===== src/rtl/timer_irq.sv =====
// ============================================================================
//  Module   : timer_irq
//  Function : Memory-mapped countdown timer that raises an interrupt on expiry.
//             Optional build macro TIMER_COUNT_WRITE_EN makes COUNT writable.
//  Revision : 1.0  initial release
// ============================================================================
`default_nettype none

module timer_irq #(
   parameter int CNT_W = 32
) (
   input  logic        clk,
   input  logic        reset,
   input  logic [31:2] Addr,
   input  logic        WE,
   input  logic [31:0] Din,
   output logic [31:0] Dout,
   output logic        IRQ
);

   typedef enum logic [1:0] {
      S_IDLE = 2'd0,
      S_LOAD = 2'd1,
      S_CNT  = 2'd2,
      S_INT  = 2'd3
   } state_t;

   localparam logic [1:0] c_ADDR_CTRL   = 2'd0;
   localparam logic [1:0] c_ADDR_PRESET = 2'd1;
   localparam logic [1:0] c_ADDR_COUNT  = 2'd2;
   localparam logic [1:0] c_MODE_PERIOD = 2'd1;

   state_t           r_state;
   state_t           w_state_nxt;
   logic             r_en;
   logic [1:0]       r_mode;
   logic             r_im;
   logic             r_flag;
   logic [CNT_W-1:0] r_preset;
   logic [CNT_W-1:0] r_count;
   logic [CNT_W-1:0] w_count_nxt;
   logic             w_flag_set;
   logic             w_flag_clr;
   logic             w_en_clr;
   logic             w_wr_ctrl;
   logic             w_wr_preset;
   logic             w_wr_count;
   logic [31:0]      w_preset_ext;
   logic [31:0]      w_count_ext;
   logic             w_unused_bits;

   assign w_wr_ctrl   = WE && (Addr[3:2] == c_ADDR_CTRL);
   assign w_wr_preset = WE && (Addr[3:2] == c_ADDR_PRESET);
`ifdef TIMER_COUNT_WRITE_EN
   assign w_wr_count  = WE && (Addr[3:2] == c_ADDR_COUNT);
`else
   assign w_wr_count  = 1'b0;
`endif
   assign w_unused_bits = ^{Addr[31:4], Din};

   assign IRQ = r_im & r_flag;

   // Next-state logic; a same-cycle CTRL write with EN=0 freezes COUNT at once.
   always_comb begin
      w_state_nxt = r_state;
      w_count_nxt = r_count;
      w_flag_set  = 1'b0;
      w_flag_clr  = 1'b0;
      w_en_clr    = 1'b0;
      case (r_state)
         S_IDLE: begin
            if (r_en) w_state_nxt = S_LOAD;
         end
         S_LOAD: begin
            w_count_nxt = r_preset;
            w_state_nxt = S_CNT;
         end
         S_CNT: begin
            if (!r_en || (w_wr_ctrl && !Din[0])) begin
               w_state_nxt = S_IDLE;
            end else if (r_count > CNT_W'(1)) begin
               w_count_nxt = r_count - CNT_W'(1);
            end else begin
               w_count_nxt = '0;
               w_flag_set  = 1'b1;
               w_state_nxt = S_INT;
            end
         end
         S_INT: begin
            if (r_mode == c_MODE_PERIOD) w_flag_clr = 1'b1;
            else                         w_en_clr   = 1'b1;
            w_state_nxt = S_IDLE;
         end
         default: w_state_nxt = S_IDLE;
      endcase
   end

   always_ff @(posedge clk) begin
      if (reset) begin
         r_state  <= S_IDLE;
         r_en     <= 1'b0;
         r_mode   <= 2'd0;
         r_im     <= 1'b0;
         r_flag   <= 1'b0;
         r_preset <= '0;
         r_count  <= '0;
      end else begin
         r_state <= w_state_nxt;
         r_count <= w_wr_count ? Din[CNT_W-1:0] : w_count_nxt;
         // Bus write to CTRL overrides the FSM clearing EN in the same cycle.
         if (w_wr_ctrl) begin
            r_en   <= Din[0];
            r_mode <= Din[2:1];
            r_im   <= Din[3];
         end else if (w_en_clr) begin
            r_en <= 1'b0;
         end
         if (w_wr_preset) r_preset <= Din[CNT_W-1:0];
         if (w_wr_ctrl || w_wr_preset || w_flag_clr) r_flag <= 1'b0;
         else if (w_flag_set)                        r_flag <= 1'b1;
      end
   end

   always_comb begin
      w_preset_ext = '0;
      w_count_ext  = '0;
      w_preset_ext[CNT_W-1:0] = r_preset;
      w_count_ext[CNT_W-1:0]  = r_count;
   end

   always_comb begin
      Dout = 32'd0;
      case (Addr[3:2])
         c_ADDR_CTRL:   Dout = {28'd0, r_im, r_mode, r_en};
         c_ADDR_PRESET: Dout = w_preset_ext;
         c_ADDR_COUNT:  Dout = w_count_ext;
         default:       Dout = 32'd0;
      endcase
   end

endmodule

`default_nettype wire


===== config.mk =====
export PLATFORM = ihp-sg13g2
export DESIGN_NAME = timer_irq
export DESIGN_NICKNAME = d
export VERILOG_FILES = /design/src/rtl/timer_irq.sv
export SDC_FILE = /design/constraint.sdc
export NUM_CORES = 1
export LEC_CHECK = 0
export BUFFER_PORTS_ARGS = -buffer_cell sg13g2_buf_1
export CELL_PAD_IN_SITES_DETAIL_PLACEMENT = 0
export CELL_PAD_IN_SITES_GLOBAL_PLACEMENT = 2
export CORE_ASPECT_RATIO = 1.4
export CORE_MARGIN = 30
export CORE_UTILIZATION = 35
export CTS_CLUSTER_DIAMETER = 120
export CTS_CLUSTER_SIZE = 6
export DETAILED_ROUTE_END_ITERATION = 16
export GPL_ROUTABILITY_DRIVEN = 0
export MAX_ROUTING_LAYER = Metal4
export PLACE_DENSITY_LB_ADDON = 0.1
export SYNTH_ARGS = -nofsm -noshare
export SYNTH_HDL_FRONTEND = slang
export SYNTH_SLANG_ARGS = --single-unit
export TNS_END_PERCENT = 50

===== constraint.sdc =====
create_clock -name clk -period 2.1 [get_ports clk]
set_clock_uncertainty 0.2 [all_clocks]
set_input_delay 0.105 -clock clk [delete_from_list [all_inputs] [get_ports clk]]
set_output_delay 0.105 -clock clk [all_outputs]
set_load 0.005 [all_outputs]

# Word-level counts from Yosys, hierarchy flattened
# Index checks and enable logic that the tools add are counted.
# totals
ff_bits,71
in_bits,65
out_inout_bits,33
elab_cells,51
# classes
add_sub_neg,1
order_cmp,1
n_eq_ne,9
n_mux,17
bitwise,1
reduce_logical,15
# ops
operator,count
one-hot mux 32 bit (3 select lines),1
2-to-1 mux 32 bit,2
one-hot mux 32 bit (2 select lines),1
"> comparator 32 x 1 -> 1 bit, second input constant",1
"subtractor 32 x 1 -> 32 bit, second input constant",1
2-to-1 mux 1 bit,9
one-hot mux 2 bit (4 select lines),1
"equality test 2 x 1 -> 1 bit, second input constant",3
"equality test 2 bit, second input constant",3
2-to-1 mux 2 bit,3
logical NOT 2 bit,2
"inequality test 2 bit, second input constant",2
AND reduction 2 bit,2
nonzero test 2 bit,2
logical AND 1 bit,3
logical OR 1 bit,3
"inequality test 3 bit, second input constant",1
logical NOT 1 bit,2
OR reduction 2 bit,1
bitwise AND 1 bit,1

# Longest topological paths before layout
# Gate-level depths: netlist of run 1.
# logic_depth
ltp_word,6
mapped_depth,10
depth_no_buf,7

# Worst setup path before layout of run 1
# Ideal clock, no wire load.
# synth_path
path_kind,reg-to-reg
startpoint,register r_count[1]
endpoint,register r_count[26]
setup_ns,0.138
arrival_ns,1.226
required_time_ns,1.762
path_slack_ns,0.536
path_stages_with_launch,9
path_buffers,2
synth_period_minus_slack_ns,1.564
cell_sequence,dfrbpq_1 > buf_8 > nor4_2 > nand4_1 > buf_4 > or3_1 > nor4_2 > o21ai_1 > a221oi_1
# synth_between
elab_chain_cells,4
elab_cells_between_ends,5
classes_between,add/sub: 1; order compare: 1; mux: 3
# synth_lines
element,line,rtl
"start, declared",40,logic [CNT_W-1:0] r_count;
"start signal, assigned",109,r_count <= w_wr_count ? Din[CNT_W-1:0] : w_count_nxt;
subtractor 32 x 1 -> 32 bit / > comparator 32 x 1 -> 1 bit (equally long branches),"82, 81",
2-to-1 mux 32 bit *,81,end else if (r_count > CNT_W'(1)) begin
2-to-1 mux 32 bit *,79,if (!r_en || (w_wr_ctrl && !Din[0])) begin
one-hot mux 32 bit (2 select lines) *,70,case (r_state)
# Every way passes the cells marked *; elsewhere a longest branch is shown, timed or not. The select of a mux whose other input is x is not followed.
# A chain may end at the register's enable or synchronous reset.

# Worst setup path after layout of run 1
# layout_path
startpoint,register r_count[24]
endpoint,register r_count[15]
# layout_between
elab_chain_cells,4
# layout_lines
element,line
> comparator 32 x 1 -> 1 bit,81
2-to-1 mux 32 bit,81
2-to-1 mux 32 bit,79
one-hot mux 32 bit (2 select lines),70
# Every way passes these cells. The select of a mux whose other input is x is not followed.

==> results of run 1 <==
-- flip-flops by register name, summed over array words and instances, names as in the netlist --
register and cells:
r_mode 2, r_preset 32, r_en 1, r_state 2, r_im 1, r_flag 1, r_count 32
-- cell usage after synthesis, drive strengths merged --
master,number,area [µm²]
nand3,8,72.6
a21o,2,25.4
nor2,33,247
nor3,18,171
nor4,15,207
a21oi,70,635
or4,7,102
and2,10,90.7
inv,44,240
tiehi,1,7.26
or3,3,38.1
nand3b,5,63.5
o21ai,43,390
nor2b,8,72.6
a22oi,50,542
mux2,8,145
nand2b,4,36.3
nand4,4,43.5
nand2,87,631
or2,3,27.2
and3,4,50.8
dfrbpq,71,3480
a221oi,7,102
buf,54,466
-- kinds of logic (layout without fill, tap and decap cells) --
group / count (synthesis) / after routing / synth area share
and+or+nand+nor: 209 / 209 / 0.235
muxes: 8 / 8 / 0.0184
DFF: 71 / 71 / 0.441
other: 1 / 71 / 0.000921
AOI/OAI and AO/OA: 172 / 172 / 0.215
buffers and inverters: 98 / 237 / 0.0895
-- stage by stage --
stage	util	instance area [µm²]
after floorplan	-	8390
after detailed placement	0.404	8860
final	0.471	10300
after CTS	0.471	10300
after global placement	0.404	8860
after global routing	0.471	10300
-- worst paths after layout --
path	to	slack (ps)
max	r_count[15]	220
min	r_flag	20
max reg2reg	r_count[15]	220
min reg2reg	r_flag	110
-- area by class of cell --
cell class / instances / area share
clock inverters: 9 / 0.00474
flip-flops and latches: 71 / 0.337
clock buffers: 17 / 0.0725
tie cells: 71 / 0.0499
repair buffers: 167 / 0.155
multi-input cells: 389 / 0.358
inverters: 44 / 0.0232
-- worst min-delay path, delay by kind of cell --
kind                   cells  cell delay, ps
buffers and inverters      2             190
and+or+nand+nor            2             200
-- layer usage --
layer,up-vias,global-route usage,share of wire
Metal3,101,0.0972,0.44
Metal1,2335,-,-
Metal5,-,-,0
Metal4,0,0.000584,0.035
Metal2,1959,0.154,0.53
-- power by group through the flow --
stage / clock [mW] / combinational (mW) / sequential [mW]
2_1_floorplan: 0 / 0.0996 / 1.89
3_3_place_gp: 0 / 0.152 / 1.89
3_5_place_dp: 0 / 0.153 / 1.89
4_1_cts: 1.68 / 0.196 / 1.87
5_1_grt: 1.73 / 0.220 / 1.88
6_report: 1.64 / 0.195 / 1.87
-- timing repair --
item,4_1_cts,5_1_grt
setup buffers,0,0
hold buffers,41,0
setup endpoints to repair,0,0
hold endpoints to repair,38,0
==> reports/metrics.csv, run 1 <==
stage,metric,value,unit
outcome,status,"finished, violations left",
outcome,violations,max-fanout violations,
timing,tns,0,ps
floorplanning,die-area,0.0444,mm²
final_layout,seq_area,0.00348,mm²
run,cap_violations,0,
timing,holdWs,24.9,ps
power_and_ir_drop,p_clk_frac,0.442,
final_layout,multi_input_area,0.00369,mm²
power_and_ir_drop,power,3.71,mW
cts,clk_latency,300,ps
worst_setup_path,path_common_cell,or4_1,
placed_design,dp_hpwl,16000,µm
final_layout,fin_nets,826,
floorplanning,pin_count,98,
global_route,track_usage,0.0848,
power_and_ir_drop,p_leak,763,nW
global_route,grt_max_degree,17,
route,vias,4395,
yosys,syn_inst,559,
cts,post_cts_resized,0,
yosys,syn_area_per_cell,14.1,µm²
timing,fmax,532,MHz
floorplanning,die_h,238,µm
route,firstDrtPassIters,4,
placed_design,port_buffers,69,
cts,clkSlewWorstSetupHoldPaths,30,ps
global_route,antenna_found_initial,0,
global_route,grt_overflow_total,0,
worst_setup_path,critPathBufInv,1,
worst_setup_path,path_cells,"or4_1, or4_1, nor3_2, nor3_1, buf_2, a221oi_1, nor2_1",
worst_setup_path,path_class,reg -> reg,
cts,cts_made_buffers,17,
global_route,first_global_vias,4591,
worst_setup_path,worst-path-stages,7,
timing,maxSlewHeadroom,0.774,
worst_setup_path,worstPathRequired,2080,ps
cts,max-clock-path-buffers,2,
timing,worst_pin_slew,566,ps
route,dr_wl_metal3,8850,µm
final_layout,layout_commonest_cell,buf_1,
worst_setup_path,cp_max_fo,7,
final_layout,n_fill_cell,1407,
final_layout,stdcell_count,768,
timing,finalMaxSlewViolations,0,
route,avgViaCountPerCell,5.72,
timing,setup_viol,0,
power_and_ir_drop,seqPwrFrac,0.505,
yosys,synth_area,0.00789,mm²
floorplanning,row_count,46,
worst_setup_path,crit_slowest_cell,or4_1,
worst_setup_path,r2r_start,r_count[24],
final_layout,area_growth_syn_to_layout,31.0,%
floorplanning,initial_core_util,0.359,
final_layout,layout_common_cells,"buf_1 (117), nand2_1 (87), dfrbpq_1 (71), tiehi (71), a21oi_1 (70)",
floorplanning,taps,0,
route,wl_metal4,710,µm
yosys,synth.distinct_cells,30,
yosys,ys_warn_count,1,
route,drt-metal2-wl,10700,µm
final_layout,drive_above_1_share,0.0430,
min_path,min_from,WE,
power_and_ir_drop,power.density,359,mW/mm²
floorplanning,core-area,0.0220,mm²
placed_design,placedCellCount,701,
timing,fin_ws,220,ps
cts,cts_tree,built,
route,ant_nets,0,
timing,post-route-period-util,0.895,
cts,clock-sinks,71,
worst_setup_path,cp.arrival,1860,ps
timing,drv_fanout,1,
placed_design,place_ws,255,ps
yosys,ys_seq_area_frac,0.441,
power_and_ir_drop,intPower,3.10,mW
global_route,grt_pass1_wl,31100,µm
timing,rsz0062_at_grt,no,
route,wire_per_inst,26.3,µm
floorplanning,dieWidth,187,µm
power_and_ir_drop,power.switching,0.607,mW
worst_setup_path,startpoint_type,flop,
worst_setup_path,r2r_cells,7,
power_and_ir_drop,pwr-share-comb,0.053,
power_and_ir_drop,p_sw_frac,0.164,
cts,cts-root-buf,buf_8,
min_path,worstHoldPathType,in -> reg,
route,drc,0,
worst_setup_path,crit_start,r_count[24],
route,finalWirelength,20200,µm
worst_setup_path,cp_top_family,simple AND/OR/NAND/NOR gates,
worst_setup_path,max_stage_delay,290,ps
power_and_ir_drop,max-vdd-ir-drop,10800,µV
timing,period_needed,1880,ps
yosys,yosys_register_bits,71,
timing,final_hold_viol_count,0,
final_layout,antenna_cells,0,
cts,h-tree-depth,4,
route,initialDrtViolationCount,209,
worst_setup_path,end_kind,flop,
min_path,hold_depth,4,
No activity file was read; power rests on OpenSTA's default activity.
==> inputs of run 2 (changes only) <==
Settings changed: CORE_ASPECT_RATIO 1.4 to default.
==> reports/metrics.csv, run 2 (same netlist as run 1, synthesis figures left out) <==
stage,metric,value,unit,change
timing,tns,0,ps,unchanged
cts,cts_made_buffers,17,,unchanged
final_layout,stdcell_count,762,,was 768
route,initialDrtViolationCount,221,,was 209
cts,post_cts_resized,0,,unchanged
final_layout,area_growth_syn_to_layout,30.0,%,was 31.0%
route,finalWirelength,20200,µm,about the same
final_layout,antenna_cells,0,,unchanged
floorplanning,initial_core_util,0.357,,was 0.359
min_path,worstHoldPathType,in -> reg,,unchanged
cts,max-clock-path-buffers,2,,unchanged
power_and_ir_drop,max-vdd-ir-drop,11500,µV,was 10800 µV
global_route,grt_overflow_total,0,,unchanged
final_layout,drive_above_1_share,0.0446,,was 0.0430
worst_setup_path,critPathBufInv,1,,unchanged
worst_setup_path,end_kind,flop,,unchanged
final_layout,seq_area,0.00348,mm²,unchanged
worst_setup_path,max_stage_delay,300,ps,was 290 ps
route,drc,0,,unchanged
timing,worst_pin_slew,346,ps,was 566 ps
power_and_ir_drop,p_leak,778,nW,was 763 nW
cts,cts-root-buf,buf_8,,unchanged
timing,fin_ws,192,ps,was 220 ps
route,wire_per_inst,26.5,µm,was 26.3 µm
worst_setup_path,path_class,reg -> reg,,unchanged
worst_setup_path,cp_top_family,simple AND/OR/NAND/NOR gates,,unchanged
global_route,antenna_found_initial,0,,unchanged
placed_design,placedCellCount,700,,was 701
worst_setup_path,cp.arrival,1890,ps,was 1860 ps
timing,maxSlewHeadroom,0.862,,was 0.774
power_and_ir_drop,pwr-share-comb,0.052,,was 0.053
power_and_ir_drop,intPower,3.10,mW,about the same
worst_setup_path,reg2reg_slack,190,ps,was 220 ps
outcome,status,"finished, violations left",,unchanged
cts,cts_tree,built,,unchanged
final_layout,n_fill_cell,1412,,was 1407
final_layout,layout_commonest_cell,buf_1,,unchanged
power_and_ir_drop,power.switching,0.618,mW,was 0.607 mW
worst_setup_path,crit_slowest_cell,or4_1,,unchanged
timing,rsz0062_at_grt,no,,unchanged
power_and_ir_drop,seqPwrFrac,0.504,,was 0.505
route,avgViaCountPerCell,5.78,,was 5.72
global_route,grt_pass1_wl,31400,µm,was 31100 µm
route,firstDrtPassIters,4,,unchanged
floorplanning,die_h,210,µm,was 238 µm
outcome,violations,max-fanout violations,,unchanged
timing,period_needed,1910,ps,was 1880 ps
floorplanning,dieWidth,210,µm,was 187 µm
cts,clkSlewWorstSetupHoldPaths,30,ps,about the same
worst_setup_path,startpoint_type,flop,,unchanged
cts,post-cts-setup-buffers,0,,unchanged
worst_setup_path,cp_max_fo,7,,unchanged
floorplanning,row_count,39,,was 46
timing,post-route-period-util,0.908,,was 0.895
cts,clk_latency,300,ps,about the same
placed_design,port_buffers,69,,unchanged
worst_setup_path,path_cells,"or4_1, or4_1, nor3_2, nor2_2, buf_2, a221oi_1, nor2_1",,"was or4_1, or4_1, nor3_2, nor3_1, buf_2, a221oi_1, nor2_1"
power_and_ir_drop,power.density,363,mW/mm²,was 359 mW/mm²
power_and_ir_drop,p_clk_frac,0.444,,was 0.442
timing,final_hold_viol_count,0,,unchanged
global_route,track_usage,0.0861,,was 0.0848
placed_design,dp_hpwl,16000,µm,about the same
placed_design,place_ws,271,ps,was 255 ps
floorplanning,taps,0,,unchanged
final_layout,reg_top3,"r_count x32, r_preset x32",,unchanged
global_route,grt_max_degree,17,,unchanged
placed_design,place_area,0.00886,mm²,unchanged
power_and_ir_drop,power,3.72,mW,was 3.71 mW
run,cap_violations,0,,unchanged
timing,fmax,524,MHz,was 532 MHz
floorplanning,pin_count,98,,unchanged
timing,finalMaxSlewViolations,0,,unchanged
cts,cts_hold_buffers,36,,was 41
final_layout,fin_nets,820,,was 826
global_route,first_global_vias,4623,,was 4591
route,vias,4404,,was 4395
route,ant_nets,0,,unchanged
timing,drv_fanout,1,,unchanged
worst_setup_path,worstPathRequired,2080,ps,about the same
timing,setup_viol,0,,unchanged
final_layout,layout_common_cells,"buf_1 (115), nand2_1 (87), dfrbpq_1 (71), tiehi (71), a21oi_1 (70)",,"was buf_1 (117), nand2_1 (87), dfrbpq_1 (71), tiehi (71), a21oi_1 (70)"
final_layout,stdcell_area,0.0102,mm²,was 0.0103 mm²
worst_setup_path,path_common_cell,or4_1,,unchanged
cts,clock-sinks,71,,unchanged
floorplanning,core-area,0.0221,mm²,was 0.0220 mm²
power_and_ir_drop,p_sw_frac,0.166,,was 0.164
final_layout,multi_input_area,0.00369,mm²,unchanged
cts,h-tree-depth,4,,unchanged
floorplanning,die-area,0.0441,mm²,was 0.0444 mm²
-- run 2: path summary, 6_finish.rpt --
kind              cells past startpoint           to         start
setup / recovery                      7  r_count[14]   r_count[24]
hold / removal                        3  r_count[13]         reset
setup reg to reg                      7  r_count[14]   r_count[24]
hold reg to reg                       2  r_count[31]  r_preset[31]
-- run 2: final cells by class --
type                            count  area share
Clock inverter                      9     0.00478
Timing Repair Buffer              161       0.149
Inverter                           44      0.0234
Clock buffer                       17      0.0731
Multi-Input combinational cell    389       0.360
Sequential cell                    71       0.339
Tie cell                           71      0.0503
-- run 2: worst register-to-register path, stage by stage, from the launching register on --
cell	delay, ps
dfrbpq_1	220
or4_1	300
or4_1	290
nor3_2	240
nor2_2	130
buf_2	160
a221oi_1	170
nor2_1	70
-- run 2: metrics by stage --
| stage | utilization | hold WS (ps) |
|---|---|---|
| CTS | 0.464 | 17.0 |
| global placement | 0.401 | 72.5 |
| detailed placement | 0.401 | 75.1 |
| global route | 0.464 | 60.8 |
| floorplan | - | 10.8 |
| finish | 0.464 | 35.5 |
-- run 2: power by group through the flow --
stage | logic [mW] | registers, mW | clock network (mW)
after floorplan | 0.0996 | 1.89 | 0
after global routing | 0.215 | 1.88 | 1.74
final | 0.192 | 1.87 | 1.65
after CTS | 0.192 | 1.87 | 1.69
after global placement | 0.152 | 1.89 | 0
after detailed placement | 0.153 | 1.89 | 0
-- run 2: layer usage --
metal | GRT usage | wire [µm] | share of wire | up-vias
Metal1 | - | - | - | 2333
Metal4 | 0 | 246 | 0.012 | 0
Metal5 | - | 0 | 0 | -
Metal3 | 0.103 | 9240 | 0.46 | 71
Metal2 | 0.150 | 10700 | 0.53 | 2000
==> inputs of run 3 (changes only) <==
Settings changed: CORE_UTILIZATION 35 to 36, CTS_BUF_LIST from default to sg13g2_buf_8.
==> reports/metrics.csv, run 3 (same netlist as run 1, synthesis figures left out) <==
stage,metric,value,unit,change
min_path,worstHoldPathType,reg -> reg,,was in -> reg
global_route,grt-busiest-layer,Metal2,,unchanged
cts,clock-sinks,71,,unchanged
floorplanning,die_h,208,µm,was 210 µm
outcome,status,"finished, violations left",,unchanged
timing,drv_fanout,1,,unchanged
cts,clkSlewWorstSetupHoldPaths,30,ps,about the same
route,initialDrtViolationCount,208,,was 221
cts,cts_made_buffers,17,,unchanged
placed_design,port_buffers,69,,unchanged
timing,fmax,528,MHz,was 524 MHz
worst_setup_path,worstPathRequired,2000,ps,was 2080 ps
global_route,use_metal4,0.00175,,was 0
timing,final_hold_viol_count,0,,unchanged
route,vias,4342,,was 4404
timing,tns,0,ps,unchanged
final_layout,drive_above_1_share,0.0367,,was 0.0446
floorplanning,initial_core_util,0.363,,was 0.357
global_route,first_global_vias,4622,,was 4623
power_and_ir_drop,power,3.06,mW,was 3.72 mW
route,wire_per_inst,26.9,µm,was 26.5 µm
timing,worst_pin_slew,510,ps,was 346 ps
route,drc,0,,unchanged
floorplanning,row_count,39,,unchanged
run,cap_violations,0,,unchanged
worst_setup_path,path_class,reg -> reg,,unchanged
worst_setup_path,cp_max_fo,6,,was 7
cts,h-tree-depth,4,,unchanged
route,ant_nets,0,,unchanged
timing,rsz0062_at_grt,no,,unchanged
final_layout,layout_commonest_cell,buf_1,,unchanged
cts,max-clock-path-buffers,2,,unchanged
power_and_ir_drop,p_leak,767,nW,was 778 nW
cts,cts_tree,built,,unchanged
final_layout,antenna_cells,0,,unchanged
timing,maxSlewHeadroom,0.797,,was 0.862
global_route,grt_pass1_wl,31600,µm,was 31400 µm
global_route,grt_max_degree,17,,unchanged
worst_setup_path,startpoint_type,flop,,unchanged
global_route,grt_overflow_total,0,,unchanged
final_layout,reg_top3,"r_count x32, r_preset x32",,unchanged
final_layout,layout_common_cells,"buf_1 (124), nand2_1 (87), dfrbpq_1 (71), tiehi (71), a21oi_1 (70)",,"was buf_1 (115), nand2_1 (87), dfrbpq_1 (71), tiehi (71), a21oi_1 (70)"
floorplanning,dieWidth,208,µm,was 210 µm
global_route,use_metal2,0.159,,was 0.150
worst_setup_path,path_cells,"or4_1, or4_1, nor3_2, nor3_1, buf_2, a22oi_1, a21oi_1",,"was or4_1, or4_1, nor3_2, nor2_2, buf_2, a221oi_1, nor2_1"
timing,post-route-period-util,0.902,,was 0.908
worst_setup_path,crit_slowest_cell,or4_1,,unchanged
final_layout,fin_nets,820,,unchanged
global_route,track_usage,0.0905,,was 0.0861
power_and_ir_drop,max-vdd-ir-drop,4190,µV,was 11500 µV
floorplanning,taps,0,,unchanged
route,firstDrtPassIters,4,,unchanged
final_layout,n_fill_cell,1420,,was 1412
floorplanning,pin_count,98,,unchanged
route,avgViaCountPerCell,5.70,,was 5.78
worst_setup_path,end_kind,flop,,unchanged
timing,setup_viol,0,,unchanged
global_route,gr-usage-metal3,0.106,,was 0.103
final_layout,area_growth_syn_to_layout,24.9,%,was 30.0%
floorplanning,die-area,0.0433,mm²,was 0.0441 mm²
cts,post_cts_resized,0,,unchanged
outcome,violations,max-fanout violations,,unchanged
worst_setup_path,max_stage_delay,300,ps,about the same
floorplanning,core-area,0.0217,mm²,was 0.0221 mm²
cts,clk_latency,230,ps,was 300 ps
worst_setup_path,cp.arrival,1800,ps,was 1890 ps
cts,cts-root-buf,buf_8,,unchanged
timing,period_needed,1900,ps,was 1910 ps
power_and_ir_drop,power.density,311,mW/mm²,was 363 mW/mm²
route,finalWirelength,20500,µm,was 20200 µm
global_route,antenna_found_initial,0,,unchanged
worst_setup_path,path_common_cell,or4_1,,unchanged
final_layout,post-route-util,0.454,,was 0.464
timing,finalMaxSlewViolations,0,,unchanged
placed_design,dp_hpwl,16300,µm,was 16000 µm
[run 3: cell types whose count changed in the layout (fill, tap and decap cells not counted)]
cell / before / now
buf_16: 16 / 0
buf_8: 1 / 17
buf_1: 115 / 124
buf_2: 8 / 4
dlygate4sd3_1: 36 / 33
buf_4: 2 / 0
[run 3: where the power goes]
group          internal (mW)  total [mW]  switching [mW]
registers               1.86        1.88          0.0147
clock network          0.601       0.995           0.393
logic                 0.0818       0.190           0.108
[run 3: final cells by class]
cell class | instances | area, µm² | share of cell area
clock inverters | 9 | 49.0 | 0.00497
multi-input cells | 389 | 3690 | 0.375
flip-flops and latches | 71 | 3480 | 0.353
clock buffers | 17 | 401 | 0.0407
inverters | 44 | 240 | 0.0243
tie cells | 71 | 515 | 0.0523
repair buffers | 161 | 1480 | 0.150
[run 3: final timing paths]
| check | startpoint | endpoint | slack, ps | depth (start not counted) |
|---|---|---|---|---|
| max | r_count[24] | r_count[13] | 200 | 7 |
| min | r_flag | r_flag | 100 | 2 |
| max reg2reg | r_count[24] | r_count[13] | 200 | 7 |
| min reg2reg | r_flag | r_flag | 100 | 2 |
[run 3: worst max-delay path: cells and delay by family, from the launching register on]
family / cells / cell delay [ps]
DFF: 1 / 220
and+or+nand+nor: 4 / 1020
AOI/OAI and AO/OA: 2 / 170
buffers and inverters: 1 / 150
[run 3: stage by stage]
| step | setup slack [ps] | instance area (µm²) | instances | hold WS (ps) |
|---|---|---|---|---|
| floorplan | 536 | 8390 | 629 | 10.8 |
| global placement | 244 | 8860 | 703 | 72.3 |
| detailed placement | 215 | 8860 | 703 | 72.6 |
| CTS | 204 | 9850 | 762 | 102 |
| global route | 48.9 | 9850 | 762 | 118 |
| finish | 205 | 9850 | 762 | 101 |
[run 3: per-layer routing]
layer	part of all wire	wire length, µm
Metal3	0.45	9250
Metal5	0	0
Metal4	0.031	645
Metal2	0.52	10600
[run 3: repair_timing]
item,in CTS,in global routing
hold buffers,33,0
endpoints found under the hold margin,37,0
setup buffers,0,0
